Note: the PDK is modified. The flow below ran on ASAP7 with modified .lib files, in which the cells' delays, pin capacitances and power were randomly rescaled. The results are therefore not those of the original ASAP7. The other PDK files (.lef, .gds, wire RC) are unchanged.

$ cat src/rtl/noc_sa_pkg.sv
// Shared types and direction encodings for the switch allocator.
package noc_sa_pkg;

  typedef enum logic {
    SA_IDLE   = 1'b0,
    SA_LOCKED = 1'b1
  } sa_state_t;

  localparam int unsigned DIR_NORTH = 0;
  localparam int unsigned DIR_EAST  = 1;
  localparam int unsigned DIR_SOUTH = 2;
  localparam int unsigned DIR_WEST  = 3;
  localparam int unsigned DIR_LOCAL = 4;

endpackage

$ cat src/rtl/rr_arbiter_n.sv
// Round-robin arbiter: first requester scanning last+1, last+2, ... modulo N_PORTS.
module rr_arbiter_n #(
  parameter int unsigned N_PORTS = 5,
  parameter int unsigned PTR_W   = $clog2(N_PORTS)
) (
  input  logic [N_PORTS-1:0] req,
  input  logic [PTR_W-1:0]   last,
  output logic [N_PORTS-1:0] grant,
  output logic [PTR_W-1:0]   idx,
  output logic               any
);

  int unsigned      cand;
  logic [PTR_W-1:0] cidx;

  always_comb begin
    grant = '0;
    idx   = '0;
    any   = 1'b0;
    cand  = 0;
    cidx  = '0;
    for (int unsigned k = 1; k <= N_PORTS; k++) begin
      // explicit wrap so non-power-of-2 port counts scan correctly
      cand = last + k;
      if (cand >= N_PORTS) cand = cand - N_PORTS;
      cidx = cand[PTR_W-1:0];
      if (!any && req[cidx]) begin
        any         = 1'b1;
        grant[cidx] = 1'b1;
        idx         = cidx;
      end
    end
  end

endmodule

$ cat src/rtl/switch_allocator_rr.sv
// Per-output round-robin switch allocator with wormhole lock and credit gating.
// Optional per-output grant counters when SA_PERF_CNT_EN is defined.
module switch_allocator_rr
  import noc_sa_pkg::*;
#(
  parameter int unsigned N_PORTS = 5,
  parameter int unsigned PTR_W   = $clog2(N_PORTS)
) (
  input  logic                          clk,
  input  logic                          reset_n,
  input  logic [0:N_PORTS-1]            i_req,
  input  logic [0:N_PORTS-1][PTR_W-1:0] i_req_dir,
  input  logic [0:N_PORTS-1]            i_tail,
  input  logic [0:N_PORTS-1]            i_credit_avail,
  output logic [0:N_PORTS-1]            o_in_grant,
  output logic [0:N_PORTS-1]            o_out_valid,
  output logic [0:N_PORTS-1][PTR_W-1:0] o_out_sel
`ifdef SA_PERF_CNT_EN
  ,
  output logic [0:N_PORTS-1][31:0]      o_grant_cnt
`endif
);

  sa_state_t        state_q [N_PORTS];
  sa_state_t        state_d [N_PORTS];
  logic [PTR_W-1:0] owner_q [N_PORTS];
  logic [PTR_W-1:0] owner_d [N_PORTS];
  logic [PTR_W-1:0] rr_q    [N_PORTS];
  logic [PTR_W-1:0] rr_d    [N_PORTS];

  logic [N_PORTS-1:0] elig      [N_PORTS];
  logic [N_PORTS-1:0] arb_grant [N_PORTS];
  logic [PTR_W-1:0]   arb_idx   [N_PORTS];
  logic               arb_any   [N_PORTS];

  logic [0:N_PORTS-1] in_grant;
  logic [0:N_PORTS-1] out_valid;
  logic [PTR_W-1:0]   out_sel [N_PORTS];

  always_comb begin
    for (int unsigned o = 0; o < N_PORTS; o++) begin
      elig[o] = '0;
      for (int unsigned i = 0; i < N_PORTS; i++)
        elig[o][i] = i_req[i] && (i_req_dir[i] == PTR_W'(o));
    end
  end

  for (genvar g = 0; g < N_PORTS; g++) begin : g_arb
    rr_arbiter_n #(
      .N_PORTS(N_PORTS),
      .PTR_W  (PTR_W)
    ) u_arb (
      .req  (elig[g]),
      .last (rr_q[g]),
      .grant(arb_grant[g]),
      .idx  (arb_idx[g]),
      .any  (arb_any[g])
    );
  end

  always_comb begin
    in_grant  = '0;
    out_valid = '0;
    for (int unsigned o = 0; o < N_PORTS; o++) begin
      out_sel[o] = '0;
      state_d[o] = state_q[o];
      owner_d[o] = owner_q[o];
      rr_d[o]    = rr_q[o];
      case (state_q[o])
        SA_IDLE: begin
          if (i_credit_avail[o] && arb_any[o]) begin
            out_valid[o] = 1'b1;
            out_sel[o]   = arb_idx[o];
            for (int unsigned i = 0; i < N_PORTS; i++)
              if (arb_grant[o][i]) in_grant[i] = 1'b1;
            if (i_tail[arb_idx[o]]) begin
              rr_d[o] = arb_idx[o];
            end else begin
              state_d[o] = SA_LOCKED;
              owner_d[o] = arb_idx[o];
            end
          end
        end
        SA_LOCKED: begin
          if (i_req[owner_q[o]] && (i_req_dir[owner_q[o]] == PTR_W'(o)) &&
              i_credit_avail[o]) begin
            out_valid[o]         = 1'b1;
            out_sel[o]           = owner_q[o];
            in_grant[owner_q[o]] = 1'b1;
            if (i_tail[owner_q[o]]) begin
              state_d[o] = SA_IDLE;
              rr_d[o]    = owner_q[o];
            end
          end
        end
        default: state_d[o] = SA_IDLE;
      endcase
    end
  end

  always_ff @(posedge clk or negedge reset_n) begin
    if (!reset_n) begin
      for (int unsigned o = 0; o < N_PORTS; o++) begin
        state_q[o] <= SA_IDLE;
        owner_q[o] <= '0;
        rr_q[o]    <= PTR_W'(N_PORTS - 1);
      end
    end else begin
      for (int unsigned o = 0; o < N_PORTS; o++) begin
        state_q[o] <= state_d[o];
        owner_q[o] <= owner_d[o];
        rr_q[o]    <= rr_d[o];
      end
    end
  end

  assign o_in_grant  = reset_n ? in_grant  : '0;
  assign o_out_valid = reset_n ? out_valid : '0;

  for (genvar g = 0; g < N_PORTS; g++) begin : g_out
    assign o_out_sel[g] = reset_n ? out_sel[g] : '0;

    a_owner_dir_stable : assert property (
      @(posedge clk) disable iff (!reset_n)
      (state_q[g] == SA_LOCKED && i_req[owner_q[g]]) |->
        (i_req_dir[owner_q[g]] == PTR_W'(g))
    );
  end

`ifdef SA_PERF_CNT_EN
  logic [31:0] grant_cnt [N_PORTS];

  always_ff @(posedge clk or negedge reset_n) begin
    if (!reset_n) begin
      for (int unsigned o = 0; o < N_PORTS; o++) grant_cnt[o] <= '0;
    end else begin
      for (int unsigned o = 0; o < N_PORTS; o++)
        if (out_valid[o] && (grant_cnt[o] != '1))
          grant_cnt[o] <= grant_cnt[o] + 32'd1;
    end
  end

  for (genvar g = 0; g < N_PORTS; g++) begin : g_cnt
    assign o_grant_cnt[g] = grant_cnt[g];
  end
`endif

endmodule

$ cat config.mk
export PLATFORM = asap7
export DESIGN_NAME = switch_allocator_rr
export DESIGN_NICKNAME = d
export VERILOG_FILES = /design/src/rtl/noc_sa_pkg.sv /design/src/rtl/rr_arbiter_n.sv /design/src/rtl/switch_allocator_rr.sv
export SDC_FILE = /design/constraint.sdc
export NUM_CORES = 1
export LEC_CHECK = 0
export ABC_AREA = 1
export BUFFER_PORTS_ARGS = -buffer_cell BUFx2_ASAP7_75t_R
export CELL_PAD_IN_SITES_DETAIL_PLACEMENT = 1
export CELL_PAD_IN_SITES_GLOBAL_PLACEMENT = 1
export CORE_MARGIN = 2.5
export CORE_UTILIZATION = 53
export CORNER = TC
export CTS_BUF_LIST = BUFx4_ASAP7_75t_R
export CTS_CLUSTER_SIZE = 40
export DETAILED_ROUTE_END_ITERATION = 8
export GPL_ROUTABILITY_DRIVEN = 0
export PLACE_DENSITY_LB_ADDON = 0.1
export REMOVE_ABC_BUFFERS = 1
export SLEW_MARGIN = 40
export SYNTH_ARGS = -nofsm -noshare
export SYNTH_HDL_FRONTEND = slang
export SYNTH_SLANG_ARGS = --single-unit
export TC_NLDM_LIB_FILES = /design/modified/asap7sc7p5t_AO_RVT_TT_nldm_211120.lib /design/modified/asap7sc7p5t_INVBUF_RVT_TT_nldm_220122.lib /design/modified/asap7sc7p5t_OA_RVT_TT_nldm_211120.lib /design/modified/asap7sc7p5t_SIMPLE_RVT_TT_nldm_211120.lib /design/modified/asap7sc7p5t_SEQ_RVT_TT_nldm_220123.lib
$ cat constraint.sdc
# times in ps, capacitances in fF
create_clock -name clk -period 1440 [get_ports clk]
set_clock_uncertainty 5 [all_clocks]
set_input_delay 288 -clock clk [delete_from_list [all_inputs] [get_ports clk]]
set_output_delay 288 -clock clk [all_outputs]
set_load 2 [all_outputs]
$ cat asap7_excerpts/config.mk
# Excerpt of asap7/config.mk
# A value set with ?= is a default, which the design's own settings replace.
export DONT_USE_CELLS          = *x1p*_ASAP7* *xp*_ASAP7*
export DONT_USE_CELLS          += SDF* ICG*
export IO_PLACER_H             ?= M4
export IO_PLACER_V             ?= M5
export MIN_ROUTING_LAYER       ?= M2
export MIN_CLK_ROUTING_LAYER   ?= M4
export MAX_ROUTING_LAYER       ?= M7
$ cat asap7_excerpts/tech.lef
# Excerpt of asap7/lef/asap7_tech_1x_201209.lef
LAYER M1
  TYPE ROUTING ;
  DIRECTION VERTICAL ;
  PITCH 0.036 ;
  WIDTH 0.018 ;
END M1
LAYER M2
  TYPE ROUTING ;
  DIRECTION HORIZONTAL ;
  WIDTH 0.018 ;
  PITCH 0.045 0.036 ;
END M2
LAYER M3
  TYPE ROUTING ;
  DIRECTION VERTICAL ;
  PITCH 0.036 ;
  WIDTH 0.018 ;
END M3
LAYER M4
  TYPE ROUTING ;
  DIRECTION HORIZONTAL ;
  PITCH 0.048 ;
  WIDTH 0.024 ;
END M4
LAYER M5
  TYPE ROUTING ;
  DIRECTION VERTICAL ;
  PITCH 0.048 ;
  WIDTH 0.024 ;
END M5
LAYER M6
  TYPE ROUTING ;
  DIRECTION HORIZONTAL ;
  PITCH 0.064 ;
  WIDTH 0.032 ;
END M6
LAYER M7
  TYPE ROUTING ;
  DIRECTION VERTICAL ;
  PITCH 0.064 ;
  WIDTH 0.032 ;
  TYPE ROUTING ;
  DIRECTION VERTICAL ;
END M7
# Excerpt of asap7/lef/asap7sc7p5t_28_R_1x_220121a.lef
SITE asap7sc7p5t
  CLASS CORE ;
  SIZE 0.054 BY 0.270 ;
END asap7sc7p5t
$ cat asap7_excerpts/setRC.tcl
# Excerpt of asap7/setRC.tcl
# Resistance in kohm and capacitance in fF, per um of wire. Final timing uses extracted values instead.
set_layer_rc -layer M2 -resistance 4.62311E-02 -capacitance 1.84542E-01
set_layer_rc -layer M3 -resistance 3.63251E-02 -capacitance 1.53955E-01
set_layer_rc -layer M4 -resistance 2.03083E-02 -capacitance 1.89434E-01
set_layer_rc -layer M5 -resistance 1.93005E-02 -capacitance 1.71593E-01
set_layer_rc -layer M6 -resistance 1.18619E-02 -capacitance 1.76146E-01
set_layer_rc -layer M7 -resistance 1.25311E-02 -capacitance 1.47030E-01
set_wire_rc -signal -resistance 3.23151E-02 -capacitance 1.73323E-01
set_wire_rc -clock -resistance 5.13971E-02 -capacitance 1.44549E-01
$ cat asap7_excerpts/modified/cells.lib
/* modified .lib (not the original values) */
/* An excerpt, not the whole library; the values are the modified ones that the flow read. It holds,
   for a selection of cell families, the type with the most instances after synthesis of run 1. It
   also covers part of the worst setup path after synthesis of run 1. Some of that path's arcs have
   their delay table, with only the index points near the path's slews and loads. Further tables are
   examples, with their first few index points only. Units and nominal conditions, the same in each
   file, are given once. Everything else is left out. */
/* /design/modified/asap7sc7p5t_AO_RVT_TT_nldm_211120.lib (modified) */
library (asap7sc7p5t_AO_RVT_TT_nldm_211120) {
  delay_model : table_lookup;
  capacitive_load_unit (1,ff);
  leakage_power_unit : "1pW";
  time_unit : "1ps";
  voltage_unit : "1V";
  nom_voltage : 0.7;
  lu_table_template (delay_template_7x7_x1) {
    variable_1 : input_net_transition;
    variable_2 : total_output_net_capacitance;
  }
  cell (AO21x1_ASAP7_75t_R) {
    area : 0.08748;
    pin (Y) {
      direction : output;
      function : "(A1 * A2) + (B)";
      timing () {
        related_pin : "A1";
        timing_sense : positive_unate;
        timing_type : combinational;
        cell_fall (delay_template_7x7_x1) {
          index_1 ("10, 20, 40");
          index_2 ("0.72, 1.44");
          values ( \
            "17.5699, 20.0945", \
            "20.2747, 22.7895", \
            "24.8333, 27.4337" \
          );
        }
      }
    }
    pin (A1) {
      direction : input;
      capacitance : 0.483742;
      rise_capacitance : 0.483742;
      fall_capacitance : 0.476307;
    }
    pin (A2) {
      direction : input;
      capacitance : 0.495917;
      rise_capacitance : 0.495917;
      fall_capacitance : 0.495561;
    }
    pin (B) {
      direction : input;
      capacitance : 0.496541;
      rise_capacitance : 0.491124;
      fall_capacitance : 0.496541;
    }
  }
  cell (AOI21x1_ASAP7_75t_R) {
    area : 0.11664;
    leakage_power () {
      value : 165.047;
    }
    pin (Y) {
      direction : output;
      function : "(!A1 * !B) + (!A2 * !B)";
    }
    pin (A1) {
      direction : input;
      capacitance : 0.967892;
      rise_capacitance : 0.955982;
      fall_capacitance : 0.967892;
    }
    pin (A2) {
      direction : input;
      capacitance : 0.838061;
      rise_capacitance : 0.838061;
      fall_capacitance : 0.837345;
    }
    pin (B) {
      direction : input;
      capacitance : 0.986902;
      rise_capacitance : 0.986902;
      fall_capacitance : 0.985188;
    }
  }
}
/* /design/modified/asap7sc7p5t_INVBUF_RVT_TT_nldm_220122.lib (modified) */
library (asap7sc7p5t_INVBUF_RVT_TT_nldm_211120) {
  lu_table_template (delay_template_7x7_x1) {
    variable_1 : input_net_transition;
    variable_2 : total_output_net_capacitance;
  }
  cell (BUFx2_ASAP7_75t_R) {
    area : 0.0729;
    leakage_power () {
      value : 206.003;
    }
    pin (Y) {
      direction : output;
      function : "A";
    }
    pin (A) {
      direction : input;
      capacitance : 0.416738;
      rise_capacitance : 0.416738;
      fall_capacitance : 0.416699;
    }
  }
  cell (BUFx6f_ASAP7_75t_R) {
    area : 0.1458;
    pin (Y) {
      direction : output;
      function : "A";
      timing () {
        related_pin : "A";
        timing_sense : positive_unate;
        timing_type : combinational;
        cell_fall (delay_template_7x7_x1) {
          index_1 ("5, 10");
          index_2 ("2.88, 5.76");
          values ( \
            "17.2828, 19.7337", \
            "19.2775, 21.7305" \
          );
        }
      }
    }
    pin (A) {
      direction : input;
      capacitance : 0.938239;
      rise_capacitance : 0.937318;
      fall_capacitance : 0.938239;
    }
  }
  cell (INVx1_ASAP7_75t_R) {
    area : 0.04374;
    leakage_power () {
      value : 75.2034;
    }
    pin (Y) {
      direction : output;
      function : "!A";
    }
    pin (A) {
      direction : input;
      capacitance : 0.458747;
      rise_capacitance : 0.458747;
      fall_capacitance : 0.458539;
    }
  }
  cell (INVx4_ASAP7_75t_R) {
    area : 0.08748;
    pin (Y) {
      direction : output;
      function : "!A";
      timing () {
        related_pin : "A";
        timing_sense : negative_unate;
        timing_type : combinational;
        cell_fall (delay_template_7x7_x1) {
          index_1 ("10, 20, 40");
          index_2 ("2.88, 5.76, 11.52");
          values ( \
            "9.83362, 13.2033, 19.476", \
            "12.8843, 17.3713, 24.2774", \
            "16.8745, 23.1487, 32.4404" \
          );
        }
      }
    }
    pin (A) {
      direction : input;
      capacitance : 1.72897;
      rise_capacitance : 1.72871;
      fall_capacitance : 1.72897;
    }
  }
}
/* /design/modified/asap7sc7p5t_OA_RVT_TT_nldm_211120.lib (modified) */
library (asap7sc7p5t_OA_RVT_TT_nldm_211120) {
  lu_table_template (delay_template_7x7_x1) {
    variable_1 : input_net_transition;
    variable_2 : total_output_net_capacitance;
  }
  power_lut_template (power_template_7x7_x1) {
    variable_1 : input_transition_time;
    variable_2 : total_output_net_capacitance;
  }
  cell (OAI21x1_ASAP7_75t_R) {
    area : 0.11664;
    leakage_power () {
      value : 264.761;
    }
    pin (Y) {
      direction : output;
      function : "(!A1 * !A2) + (!B)";
      timing () {
        related_pin : "A1";
        timing_sense : negative_unate;
        timing_type : combinational;
        cell_rise (delay_template_7x7_x1) {
          index_1 ("5, 10");
          index_2 ("0.72, 1.44");
          values ( \
            "8.47191, 10.8087", \
            "9.71585, 12.0761" \
          );
        }
      }
      internal_power () {
        related_pin : "B";
        when : "(!A1 * A2)";
        rise_power (power_template_7x7_x1) {
          index_1 ("5, 10, 20");
          index_2 ("0.72, 1.44, 2.88");
          values ( \
            "0.408019, 0.412402, 0.419443", \
            "0.396134, 0.404071, 0.406956", \
            "0.39097, 0.393289, 0.402439" \
          );
        }
      }
    }
    pin (A1) {
      direction : input;
      capacitance : 0.789804;
      rise_capacitance : 0.789804;
      fall_capacitance : 0.778906;
    }
    pin (A2) {
      direction : input;
      capacitance : 0.676273;
      rise_capacitance : 0.676273;
      fall_capacitance : 0.67622;
    }
    pin (B) {
      direction : input;
      capacitance : 0.88799;
      rise_capacitance : 0.88647;
      fall_capacitance : 0.88799;
    }
  }
}
/* /design/modified/asap7sc7p5t_SIMPLE_RVT_TT_nldm_211120.lib (modified) */
library (asap7sc7p5t_SIMPLE_RVT_TT_nldm_211120) {
  lu_table_template (delay_template_7x7_x1) {
    variable_1 : input_net_transition;
    variable_2 : total_output_net_capacitance;
  }
  power_lut_template (power_template_7x7_x1) {
    variable_1 : input_transition_time;
    variable_2 : total_output_net_capacitance;
  }
  cell (AND2x2_ASAP7_75t_R) {
    area : 0.08748;
    leakage_power () {
      value : 295.078;
    }
    pin (Y) {
      direction : output;
      function : "(A * B)";
      timing () {
        related_pin : "B";
        timing_sense : positive_unate;
        timing_type : combinational;
        cell_fall (delay_template_7x7_x1) {
          index_1 ("5, 10, 20");
          index_2 ("1.44, 2.88");
          values ( \
            "24.9, 28.9538", \
            "27.1142, 31.1904", \
            "31.928, 35.9777" \
          );
        }
      }
    }
    pin (A) {
      direction : input;
      capacitance : 0.473659;
      rise_capacitance : 0.473659;
      fall_capacitance : 0.460701;
    }
    pin (B) {
      direction : input;
      capacitance : 0.515796;
      rise_capacitance : 0.515504;
      fall_capacitance : 0.515796;
    }
  }
  cell (NAND2x1_ASAP7_75t_R) {
    area : 0.08748;
    leakage_power () {
      value : 92.1479;
    }
    pin (Y) {
      direction : output;
      function : "(!A) + (!B)";
      internal_power () {
        related_pin : "B";
        rise_power (power_template_7x7_x1) {
          index_1 ("5, 10");
          index_2 ("0.72, 1.44, 2.88");
          values ( \
            "0.217162, 0.225801, 0.232798", \
            "0.208619, 0.215387, 0.223216" \
          );
        }
      }
    }
    pin (A) {
      direction : input;
      capacitance : 0.782245;
      rise_capacitance : 0.782245;
      fall_capacitance : 0.753637;
    }
    pin (B) {
      direction : input;
      capacitance : 0.782361;
      rise_capacitance : 0.781186;
      fall_capacitance : 0.782361;
    }
  }
  cell (NAND3x1_ASAP7_75t_R) {
    area : 0.16038;
    pin (Y) {
      direction : output;
      function : "(!A) + (!B) + (!C)";
      timing () {
        related_pin : "C";
        timing_sense : negative_unate;
        timing_type : combinational;
        cell_rise (delay_template_7x7_x1) {
          index_1 ("10, 20");
          index_2 ("2.88, 5.76");
          values ( \
            "19.4989, 28.545", \
            "22.3312, 31.4275" \
          );
        }
      }
    }
    pin (A) {
      direction : input;
      capacitance : 1.02193;
      rise_capacitance : 1.02107;
      fall_capacitance : 1.02193;
    }
    pin (B) {
      direction : input;
      capacitance : 0.995661;
      rise_capacitance : 0.995661;
      fall_capacitance : 0.953664;
    }
    pin (C) {
      direction : input;
      capacitance : 0.95432;
      rise_capacitance : 0.95432;
      fall_capacitance : 0.908358;
    }
  }
  cell (NOR2x1_ASAP7_75t_R) {
    area : 0.08748;
    leakage_power () {
      value : 82.8834;
    }
    pin (Y) {
      direction : output;
      function : "(!A * !B)";
    }
    pin (A) {
      direction : input;
      capacitance : 0.991346;
      rise_capacitance : 0.954106;
      fall_capacitance : 0.991346;
    }
    pin (B) {
      direction : input;
      capacitance : 1.00701;
      rise_capacitance : 1.00701;
      fall_capacitance : 1.00456;
    }
  }
  cell (NOR2x2_ASAP7_75t_R) {
    area : 0.1458;
    pin (Y) {
      direction : output;
      function : "(!A * !B)";
      timing () {
        related_pin : "B";
        timing_sense : negative_unate;
        timing_type : combinational;
        cell_fall (delay_template_7x7_x1) {
          index_1 ("20, 40");
          index_2 ("1.44, 2.88, 5.76");
          values ( \
            "13.2203, 16.7384, 22.4186", \
            "17.2683, 22.1105, 29.5039" \
          );
        }
      }
    }
    pin (A) {
      direction : input;
      capacitance : 1.91148;
      rise_capacitance : 1.84401;
      fall_capacitance : 1.91148;
    }
    pin (B) {
      direction : input;
      capacitance : 2.03032;
      rise_capacitance : 2.03032;
      fall_capacitance : 2.02308;
    }
  }
  cell (OR3x1_ASAP7_75t_R) {
    area : 0.08748;
    leakage_power () {
      value : 194.609;
    }
    pin (Y) {
      direction : output;
      function : "(A) + (B) + (C)";
      timing () {
        related_pin : "A";
        timing_sense : positive_unate;
        timing_type : combinational;
        cell_rise (delay_template_7x7_x1) {
          index_1 ("5, 10, 20");
          index_2 ("0.72, 1.44");
          values ( \
            "11.5751, 14.2375", \
            "13.0329, 15.6904", \
            "15.5342, 18.1981" \
          );
        }
      }
    }
    pin (A) {
      direction : input;
      capacitance : 0.396311;
      rise_capacitance : 0.396311;
      fall_capacitance : 0.394906;
    }
    pin (B) {
      direction : input;
      capacitance : 0.370552;
      rise_capacitance : 0.362968;
      fall_capacitance : 0.370552;
    }
    pin (C) {
      direction : input;
      capacitance : 0.370743;
      rise_capacitance : 0.362452;
      fall_capacitance : 0.370743;
    }
  }
  cell (TIEHIx1_ASAP7_75t_R) {
    area : 0.04374;
    leakage_power () {
      value : 0.89437;
    }
    pin (H) {
      direction : output;
      function : "1";
    }
  }
  cell (XOR2x2_ASAP7_75t_R) {
    area : 0.16038;
    leakage_power () {
      value : 260.832;
    }
    pin (Y) {
      direction : output;
      function : "(A * !B) + (!A * B)";
      timing () {
        related_pin : "A";
        timing_sense : positive_unate;
        timing_type : combinational;
        when : "!B";
        cell_rise (delay_template_7x7_x1) {
          index_1 ("5, 10");
          index_2 ("1.44, 2.88");
          values ( \
            "19.0378, 22.2665", \
            "20.0348, 23.2613" \
          );
        }
      }
    }
    pin (A) {
      direction : input;
      capacitance : 0.699836;
      rise_capacitance : 0.637752;
      fall_capacitance : 0.699836;
    }
    pin (B) {
      direction : input;
      capacitance : 0.738744;
      rise_capacitance : 0.738744;
      fall_capacitance : 0.732896;
    }
  }
}
/* /design/modified/asap7sc7p5t_SEQ_RVT_TT_nldm_220123.lib (modified) */
library (asap7sc7p5t_SEQ_RVT_TT_nldm_220123) {
  lu_table_template (delay_template_7x7) {
    variable_1 : input_net_transition;
    variable_2 : total_output_net_capacitance;
  }
  power_lut_template (passive_power_template_7x1) {
    variable_1 : input_transition_time;
  }
  cell (DFFASRHQNx1_ASAP7_75t_R) {
    area : 0.37908;
    leakage_power () {
      value : 441.489;
    }
    pin (QN) {
      direction : output;
      function : "IQN";
      timing () {
        related_pin : "CLK";
        timing_sense : non_unate;
        timing_type : rising_edge;
        cell_rise (delay_template_7x7) {
          index_1 ("5, 10, 20");
          index_2 ("0.72, 1.44");
          values ( \
            "51.286, 56.4726", \
            "53.0107, 58.1956", \
            "56.3661, 61.5683" \
          );
        }
      }
    }
    pin (CLK) {
      direction : input;
      capacitance : 0.36569;
      rise_capacitance : 0.36569;
      fall_capacitance : 0.364266;
      internal_power () {
        when : "(!D * !RESETN * !SETN * !QN)";
        rise_power (passive_power_template_7x1) {
          index_1 ("5, 10");
          values ( \
            "0.261674, 0.258826" \
          );
        }
      }
    }
    pin (D) {
      direction : input;
      capacitance : 0.443726;
      rise_capacitance : 0.443726;
      fall_capacitance : 0.441416;
    }
    pin (RESETN) {
      direction : input;
      capacitance : 0.584434;
      rise_capacitance : 0.584434;
      fall_capacitance : 0.582486;
    }
    pin (SETN) {
      direction : input;
      capacitance : 0.852766;
      rise_capacitance : 0.85102;
      fall_capacitance : 0.852766;
    }
    ff (IQN,IQNN) {
      clear : "!SETN";
      clocked_on : "CLK";
      next_state : "!D";
      preset : "!RESETN";
    }
  }
}
Results with the modified .lib:
The excerpt's cells in the synthesized netlist of run 1
- instances and area (cell type ; count ; area (µm²)):
    NAND2x1 ; 354 ; 30.968
    INVx1 ; 184 ; 8.048
    OAI21x1 ; 152 ; 17.729
    AOI21x1 ; 111 ; 12.947
    NOR2x1 ; 110 ; 9.623
    NAND3x1 ; 81 ; 12.991
    AO21x1 ; 78 ; 6.823
    DFFASRHQNx1 ; 35 ; 13.268
    OR3x1 ; 33 ; 2.887
    BUFx2 ; 26 ; 1.895
    AND2x2 ; 18 ; 1.575
    BUFx6f ; 14 ; 2.041
    XOR2x2 ; 10 ; 1.604
    NOR2x2 ; 10 ; 1.458
    INVx4 ; 3 ; 0.262
    TIEHIx1 ; 1 ; 0.044
    types not in the excerpt (25) ; 244 ; 29.947
    all cells ; 1464 ; 154.111

Cell delays on the worst setup path before layout of run 1
OpenSTA, ideal clock, no wires.
- kind: input-to-output
- input arrival: 288.0 ps
- arc by arc (cell type ; arc ; edge in and out ; input transition (ps) ; fanout ; load capacitance (fF) ; cell delay (ps)):
    BUFx6f ; A to Y ; fall to fall ; 0.0 ; 7 ; 4.83 ; 16.9
    NAND2x1 ; B to Y ; fall to rise ; 11.1 ; 2 ; 3.33 ; 16.6
    NOR2x2 ; B to Y ; rise to fall ; 28.0 ; 3 ; 2.59 ; 18.1
    NAND2x1 ; B to Y ; fall to rise ; 19.1 ; 6 ; 4.59 ; 22.7
    NAND2x1 ; B to Y ; rise to fall ; 36.6 ; 1 ; 0.91 ; 10.5
    NAND3x1 ; C to Y ; fall to rise ; 12.1 ; 3 ; 3.32 ; 21.5
    NAND3x2 ; A to Y ; rise to fall ; 32.7 ; 7 ; 5.68 ; 16.5
    AOI21x1 ; B to Y ; fall to rise ; 21.9 ; 5 ; 5.66 ; 29.1
    NAND3x2 ; A to Y ; rise to fall ; 46.2 ; 3 ; 3.78 ; 15.4
    INVx1 ; A to Y ; fall to rise ; 19.8 ; 1 ; 0.48 ; 13.8
    AO21x1 ; A1 to Y ; rise to rise ; 14.4 ; 1 ; 0.78 ; 15.9
    BUFx4f ; A to Y ; rise to rise ; 10.3 ; 8 ; 7.08 ; 25.0
    INVx4 ; A to Y ; rise to fall ; 21.3 ; 3 ; 2.64 ; 12.8
    NAND2x1 ; B to Y ; fall to rise ; 13.1 ; 4 ; 3.39 ; 17.3
    INVx3 ; A to Y ; rise to fall ; 29.1 ; 3 ; 2.23 ; 14.9
    AO21x1 ; A1 to Y ; fall to fall ; 15.8 ; 1 ; 0.52 ; 18.4
    AND2x2 ; B to Y ; fall to fall ; 7.2 ; 1 ; 2.00 ; 27.5
- data arrival time: 600.9 ps
- data required time: 1147.0 ps
- setup slack: 546.1 ps

Results with the modified .lib:
==> results.md, run 1 <==
* Initial Utilization at 54.12%
* Final ANT Viol Nets at 0
* Port bufs at 56
* Commonest non-fill, non-tap cell in the layout: NAND2x1
* Reg2reg path depth at 16
* Hold Path Sink: owner_q[5]
* GRT overflow at 0
* Busiest layer in global routing: M2
* HP Class: flip-flop to flip-flop
* Commonest cells after routing, fill and taps aside: NAND2x1, INVx1, OAI21x1, AOI21x1, NOR2x1
* Share of cells above drive strength 1 at between 15 and 20%
* Netlist cell types at slightly above 40
* H-tree depth at 2
* CTS Buf Count at 5
* Num ports at 57
* Synthesis-to-finish area growth at 2.743%
* Yosys top cell area share at 20.09%
* Adder-Cell Fraction of Synth Area at 0%
* Root buf cell: BUFx4
* Critical-path top delay cell: INVx1
* Drt drc at 0
* Hold buffers post-CTS at 0
* Critical Path RT at between 1000 and 1500 ps
* WL final at approximately 4.2 mm
* Setup TNS Final at 0 ps
* Die Span X at 22.05 um
* Syn avg cell area at 0.1053 um2
* Placed inst area at approximately 160 um2
* Worst R2R Setup Slack at around 910 ps
* Measured slew at the worst slew-check pin at approximately 180 ps
* Bufs and invs on worst path at 7
* CTS Sinks at 35
* Synth top area cells: NAND2x1, OAI21x1, DFFASRHQNx1
* VDD IR-drop max at 2031 uV
* Layout fillers at 2,338
* First-pass GRT wire length at between 6 and 7 mm
* M3 Use GR at 21.13%
* YS warnings at 1
* Reg2reg end: owner_q[10]
* Largest net degree at the start of global routing at 49
* Worst slew margin at a little over two fifths
* Die Ht at approximately 22 um
* CP top delay family: buffers and inverters
* HPWL Detailed at ~3.6 mm
* Worst Hold Depth at 1
* #FFs+latches synth at 35
* Design area at between 150 and 200 um2
* Mapped Cells at 1,464
* Worst path max stage delay at 43 ps
* Via count at 12.53k
* Register area share after synthesis at roughly 8.6%
* Via-per-instance ratio at between 7 and 8
* Status: completed
* Vias in the first global route at 11.64k
* Main combinational cell family by area after synthesis: simple AND/OR/NAND/NOR gates
* Simple-Gate Fraction of Synth Area at between 40% and 50%
* GR Layer Usage M4 at 2.425%
* Compound-Gate Fraction of Synth Area at about a third
* Final-stage net count at 1,538
* Crit path time final at ~970 ps
* Leakage power at between 150 and 200 nW
* Crit end category: output pin
* Unrepaired setup endpoints after global routing: false
* GR Layer Usage M2 at 24.20%
* Xor/xnor cell area share of the yosys netlist at around 1.8%
* 1st-pass router iterations at 6
* Critical R2R Launch: rr_q[10]
* Mapped cell area at approximately 150 um2
* Maximum fanout along the worst path at 8
* Die area at ~500 um2
* Average wire per cell in the routed design at about 2.6 um
* GRT Total Usage at between 10% and 20%
* Clk slew on worst S/H paths at 24 ps
* Ant diodes at 0
* Clk Latency, worst-skew pair at 63 ps
* HP Start: owner_q[5]
* Num rows at 62
* Pwr/cell area at ~4800 mW/mm2
* Fin crit share at just under 70%
* Final slew viol count at 0
* Max Cap Violations at 0
* Leading area contributor after synthesis: NAND2x1
* CTS tree: done
* Final Hold Viols at 0
* Clock Path Buffers at 2
* Initial DRC Count at roughly 220
* CP startpoint kind: input port
* Kind of critical path: input port to output pin
* Setup bufs post-CTS at 0
* Crit-path cells: BUFx2 > INVx1 > NAND2x1 > NOR2x1 > INVx1 > NAND2x1 > AOI21x1 > NAND3x2 > INVx1 > AO21x1 > INVx4 > NAND2x1 > INVx3 > AO21x1 > AND2x2 > BUFx2
* # resized after CTS at 0
* Worst EP arrival at just under 700 ps
* Core box area at approximately 280 um2
* # setup viols final at 0
* Max Fclk at 1026 MHz
==> per-stage QoR <==
stage                     hold WS (ps)  setup slack, ps  total power, mW  instances  utilization [%]
final                            58.51            465.5           0.7578       1631            55.61
after detailed placement         59.60            467.8           0.7358       1623            55.34
after global routing             61.47            445.0           0.7933       1631            55.61
after floorplan                  50.51            558.1           0.6442       1442                -
after global placement           58.14            476.2           0.7279       1623            55.33
after CTS                        58.65            467.2           0.7557       1631            55.61
==> how the worst max path moves through the flow <==
stage | cells after the start | slack [ps] | to | from
after global placement | 16 | 476 | o_out_sel[4] | i_req_dir[2]
after CTS | 16 | 467 | o_out_sel[4] | i_req_dir[2]
after detailed placement | 16 | 468 | o_out_sel[4] | i_req_dir[2]
after floorplan | 15 | 558 | o_out_sel[4] | i_req_dir[3]
after global routing | 16 | 445 | o_out_sel[4] | i_req_dir[2]
final | 16 | 465 | o_out_sel[4] | i_req_dir[2]
==> Yosys cell counts <==
cell type,count
OR4x1,3
OA211x2,9
AO221x1,7
OA21x2,30
INVx3,13
OAI22x1,11
AOI221x1,3
AOI22x1,11
NOR2x2,10
NOR3x1,6
AO21x2,1
OR3x1,33
OA31x2,1
DFFASRHQNx1,35
OR2x2,7
INVx4,3
NOR2x1,110
OAI21x1,152
AND2x2,18
BUFx12f,2
AOI211x1,22
NAND2x1,354
BUFx6f,14
BUFx4f,5
NAND2x2,19
BUFx3,9
INVx1,184
AO22x1,8
AO32x1,7
INVx5,3
XNOR2x2,7
AOI21x1,111
BUFx2,26
XOR2x2,10
AO21x1,78
TIEHIx1,1
NAND3x2,9
AND3x1,12
NAND3x1,81
INVx8,1
INVx2,38
==> routing by layer <==
layer / up-vias / routed length [um]
M1: 4826 / -
M2: 7049 / 1658
M3: 600 / 2044
M4: 54 / 396
M5: 4 / 66
M6: 0 / 0
M7: - / 0
==> registers in the layout, summed over array words and instances (netlist names) <==
| signal | count |
|---|---|
| state_q | 5 |
| owner_q | 15 |
| rr_q | 15 |
==> report_power, final <==
group	internal, mW	switching [mW]	total (mW)
clock network	0.00945	0.00982	0.0193
logic	0.257	0.413	0.670
registers	0.0388	0.0302	0.0689
total	0.305	0.453	0.758
==> worst reg2reg max path, stage by stage, from the launching register on <==
cell,delay [ps]
DFFASRHQNx1,106
INVx1,82
NAND2x1,28
NAND2x2,24
INVx3,25
NOR2x1,21
OR2x2,23
AOI21x1,11
NAND3x1,21
NOR2x2,27
AOI211x1,18
OAI21x1,20
INVx1,42
OAI21x1,20
NAND2x1,17
OAI21x1,11
OAI21x1,8
==> final cells by class <==
| type | instances | area, um2 | area share [%] |
|---|---|---|---|
| repair buffers | 57 | 4.170 | 2.634 |
| flip-flops and latches | 35 | 13.27 | 8.379 |
| clock buffers | 6 | 0.6124 | 0.3867 |
| tie cells | 35 | 1.531 | 0.9668 |
| inverters | 242 | 11.94 | 7.541 |
| well taps | 124 | 3.616 | 2.284 |
| clock inverters | 2 | 0.1604 | 0.1013 |
| multi-input cells | 1130 | 123.0 | 77.71 |
==> logic make-up after synthesis <==
family | Yosys count
compound gates | 451
buf+inv | 298
simple gates | 662
other cells | 1
xor+xnor | 17
flops | 35
No activity file was read; power rests on OpenSTA's default activity.
==> run 2, diff against run 1 <==
ABC_AREA = 0   (was 1)
CORE_UTILIZATION = 50   (was 53)
clock period = 980 ps   (was 1440 ps; I/O delays follow)
Results with the modified .lib:
==> run 2 against run 1 <==
Clock power rose by 45%. Hold slack better by 2.4 ps. Largest cell class unchanged. Final cell count shrank 16%. Worst setup slack worse by 350 ps. Largest power group unchanged. Synthesized cell count shrank 14%. Die area shrank 4.3%. Via count up 5.4%. Area after synthesis fell by 11%. Sequential cell count is the same. Cell area fell by 13%. Non-clock buffer count increased by 11.
==> results.md, run 2 <==
* Status: completed
* WL final at 4.491 mm (+7.8%)
* Via count at 13.22k (+5.4%)
* Top FF cell, synth: DFFASRHQNx1
* H-tree depth at 2 (unchanged)
* Final-stage net count at 1,282 (-17%)
* Num rows at 60 (-3.2%)
* Fraction of registers with async set/reset at 100.0% (unchanged)
* Largest net degree at the start of global routing at 35 (-29%)
* Die Ht at 21.57 um (-2.2%)
* Die Span X at 21.57 um (-2.2%)
* GRT Total Usage at 11.14% (+0.97 points)
* Clk slew on worst S/H paths at 22 ps (-2 ps)
* Power Total at 1.140 mW (+50%)
* Measured slew at the worst slew-check pin at 160.5 ps (-19.89 ps)
* Initial Utilization at 51.30% (-2.8 points)
* Hold buffers post-CTS at 0 (unchanged)
* Ant diodes at 0 (unchanged)
* Clock Path Buffers at 2 (unchanged)
* GRT overflow at 0 (unchanged)
* Die area at 465.4 um2 (-4.3%)
* Leading area contributor after synthesis: DFFASRHQNx1
* Crit end category: output pin
* CTS tree: done
* Kind of critical path: input port to output pin
* CP startpoint kind: input port
* Synth top cells by count: AND2x2, AO21x1, NAND2x1
* # resized after CTS at 0 (unchanged)
* Fin crit share at 87.72%
* Layout fillers at 2,099 (-10%)
* Initial DRC Count at 418 (+87%)
* 1st-pass router iterations at 4 (-2)
* Synth top area cells: DFFASRHQNx1, AND2x2, AO21x1
* Via-per-instance ratio at 9.639 (+25%)
* YS warnings at 1 (unchanged)
* Int Pwr at 0.5989 mW (+96%)
* Average wire per cell in the routed design at 3.276 um (+28%)
* Max Fclk at 1163 MHz
* Unrepaired setup endpoints after global routing: false
* Maximum fanout along the worst path at 13 (+5)
* Share of cells above drive strength 1 at 34.05% (+18 points)
* Commonest cells after routing, fill and taps aside: AND2x2, AO21x1, NAND2x1, AND3x1, OA21x2
* Critical Path RT at 779 ps (-368 ps)
* Register area share after synthesis at 9.661% (+1.1 points)
* Num ports at 57 (unchanged)
* Mapped Cells at 1,260 (-14%)
* CTS Sinks at 35 (unchanged)
* Worst EP arrival at 659 ps (-23 ps)
* Port bufs at 56 (unchanged)
* Drt drc at 0 (unchanged)
* Vias in the first global route at 11.32k (-2.7%)
* Crit path time final at 859.7 ps
* Sequential cell fraction of total power at 11.2% (+2.1 points)
* Core Util, Final at 51.51% (-4.1 points)
* Leakage power at 187.5 nW (+12%)
* Final slew viol count at 0 (unchanged)
* # setup viols final at 0 (unchanged)
* Regs by FF count: owner_q: 15 flops, rr_q: 15 flops, state_q: 5 flops
* Setup bufs post-CTS at 0 (unchanged)
* Synthesis-to-finish area growth at 0.4143%
* Worst R2R Setup Slack at 341 ps (-573 ps)
* Mapped cell area at 137.3 um2 (-11%)
* Yosys top cell area share at 9.661% (-10 points)
* HP Class: flip-flop to flip-flop
* CTS Buf Count at 5 (unchanged)
* Power share of the combinational group at 86.4% (-2.0 points)
* Netlist cell types at 58 (+41%)
* Syn avg cell area at 0.1090 um2 (+3.5%)
* Root buf cell: BUFx4
* #FFs+latches synth at 35 (unchanged)
* Final Hold Viols at 0 (unchanged)
* Commonest non-fill, non-tap cell in the layout: AND2x2
* First-pass GRT wire length at 6.623 mm (+3.6%)
* Worst slew margin at 49.85% (+6.2 points)
* Final ANT Viol Nets at 0 (unchanged)
* Max Cap Violations at 0 (unchanged)
* Sw Ratio at 47.43% (-12 points)
* Setup TNS Final at 0 ps (unchanged)
* Core box area at 267.7 um2 (-6.0%)
* Clock network fraction of total power at 2.5% (about the same)
* VDD IR-drop max at 4218 uV (+110%)
* Worst hold margin at 60.89 ps (+2.384 ps)
* P_sw at 0.5405 mW (+19%)
* Top-count cell post-synth: AND2x2
* Clk Latency, worst-skew pair at 63 ps (about the same)
* Pwr/cell area at 8264 mW/mm2 (+73%)
* HPWL Detailed at 3.484 mm (-2.5%)
run 2: logic make-up (layout without fill, tap and decap cells):
group                      count (synthesis)  after routing  synth area share [%]
xor gates and xnor gates                  14             14                 1.656
adders and majority gates                  2              2                0.1911
and+or+nand+nor                          562            562                 39.30
DFF                                       35             35                 9.661
AOI/OAI and AO/OA                        445            445                 38.87
other                                      1             35               0.03185
buffers and inverters                    201            158                 10.29
run 2: layer usage:
metal / track usage [%] / routed length [um] / share of wire [%] / vias up
M7: 0 / 0 / 0 / -
M6: 0 / 1 / 0.022 / 0
M5: 1.951 / 102 / 2.3 / 2
M4: 2.686 / 555 / 12 / 61
M3: 22.40 / 2153 / 48 / 1065
M2: 26.79 / 1678 / 37 / 7375
M1: - / - / - / 4712
run 2: stage by stage:
step	worst slack (ps)	instance area, um2	std cells
finish	120.3	137.9	1371
global route	102.5	137.9	1371
global placement	138.5	137.1	1363
detailed placement	134.5	137.1	1363
CTS	128.0	137.9	1371
floorplan	239.4	128.5	1175
run 2: area by class of cell:
| type | instances | area, um2 | share of cell area, % |
|---|---|---|---|
| Multi-Input combinational cell | 1023 | 109.9 | 79.69 |
| Sequential cell | 35 | 13.27 | 9.621 |
| Timing Repair Buffer | 68 | 5.132 | 3.722 |
| Inverter | 82 | 3.820 | 2.770 |
| Tap cell | 120 | 3.499 | 2.538 |
| Tie cell | 35 | 1.531 | 1.110 |
| Clock buffer | 6 | 0.6124 | 0.4441 |
| Clock inverter | 2 | 0.1458 | 0.1057 |
run 2: power by group through the flow:
stage / sequential (mW) / combinational [mW] / clock [mW]
after floorplan: 0.129 / 0.816 / 0
after global placement: 0.127 / 0.965 / 0
after detailed placement: 0.127 / 0.970 / 0
after CTS: 0.126 / 0.973 / 0.0286
after global routing: 0.129 / 1.02 / 0.0297
final: 0.127 / 0.984 / 0.0280
run 2: final timing paths:
check | start | endpoint | cells after the start
min in group asynchronous | reset_n | owner_q[3] | 1
max in group asynchronous | reset_n | rr_q[11] | 2
max reg2reg | rr_q[7] | rr_q[8] | 11
max | i_req[1] | o_in_grant[1] | 12
min | state_q[3] | state_q[3] | 1
min reg2reg | state_q[3] | state_q[3] | 1
run 2: critical path, stage by stage:
cell	delay, ps
BUFx2	36
INVx1	55
OR4x1	52
AO221x1	34
AND3x1	52
AND3x1	53
AO221x1	29
AO221x1	24
OA211x2	30
OR5x1	45
OA21x2	22
BUFx2	23
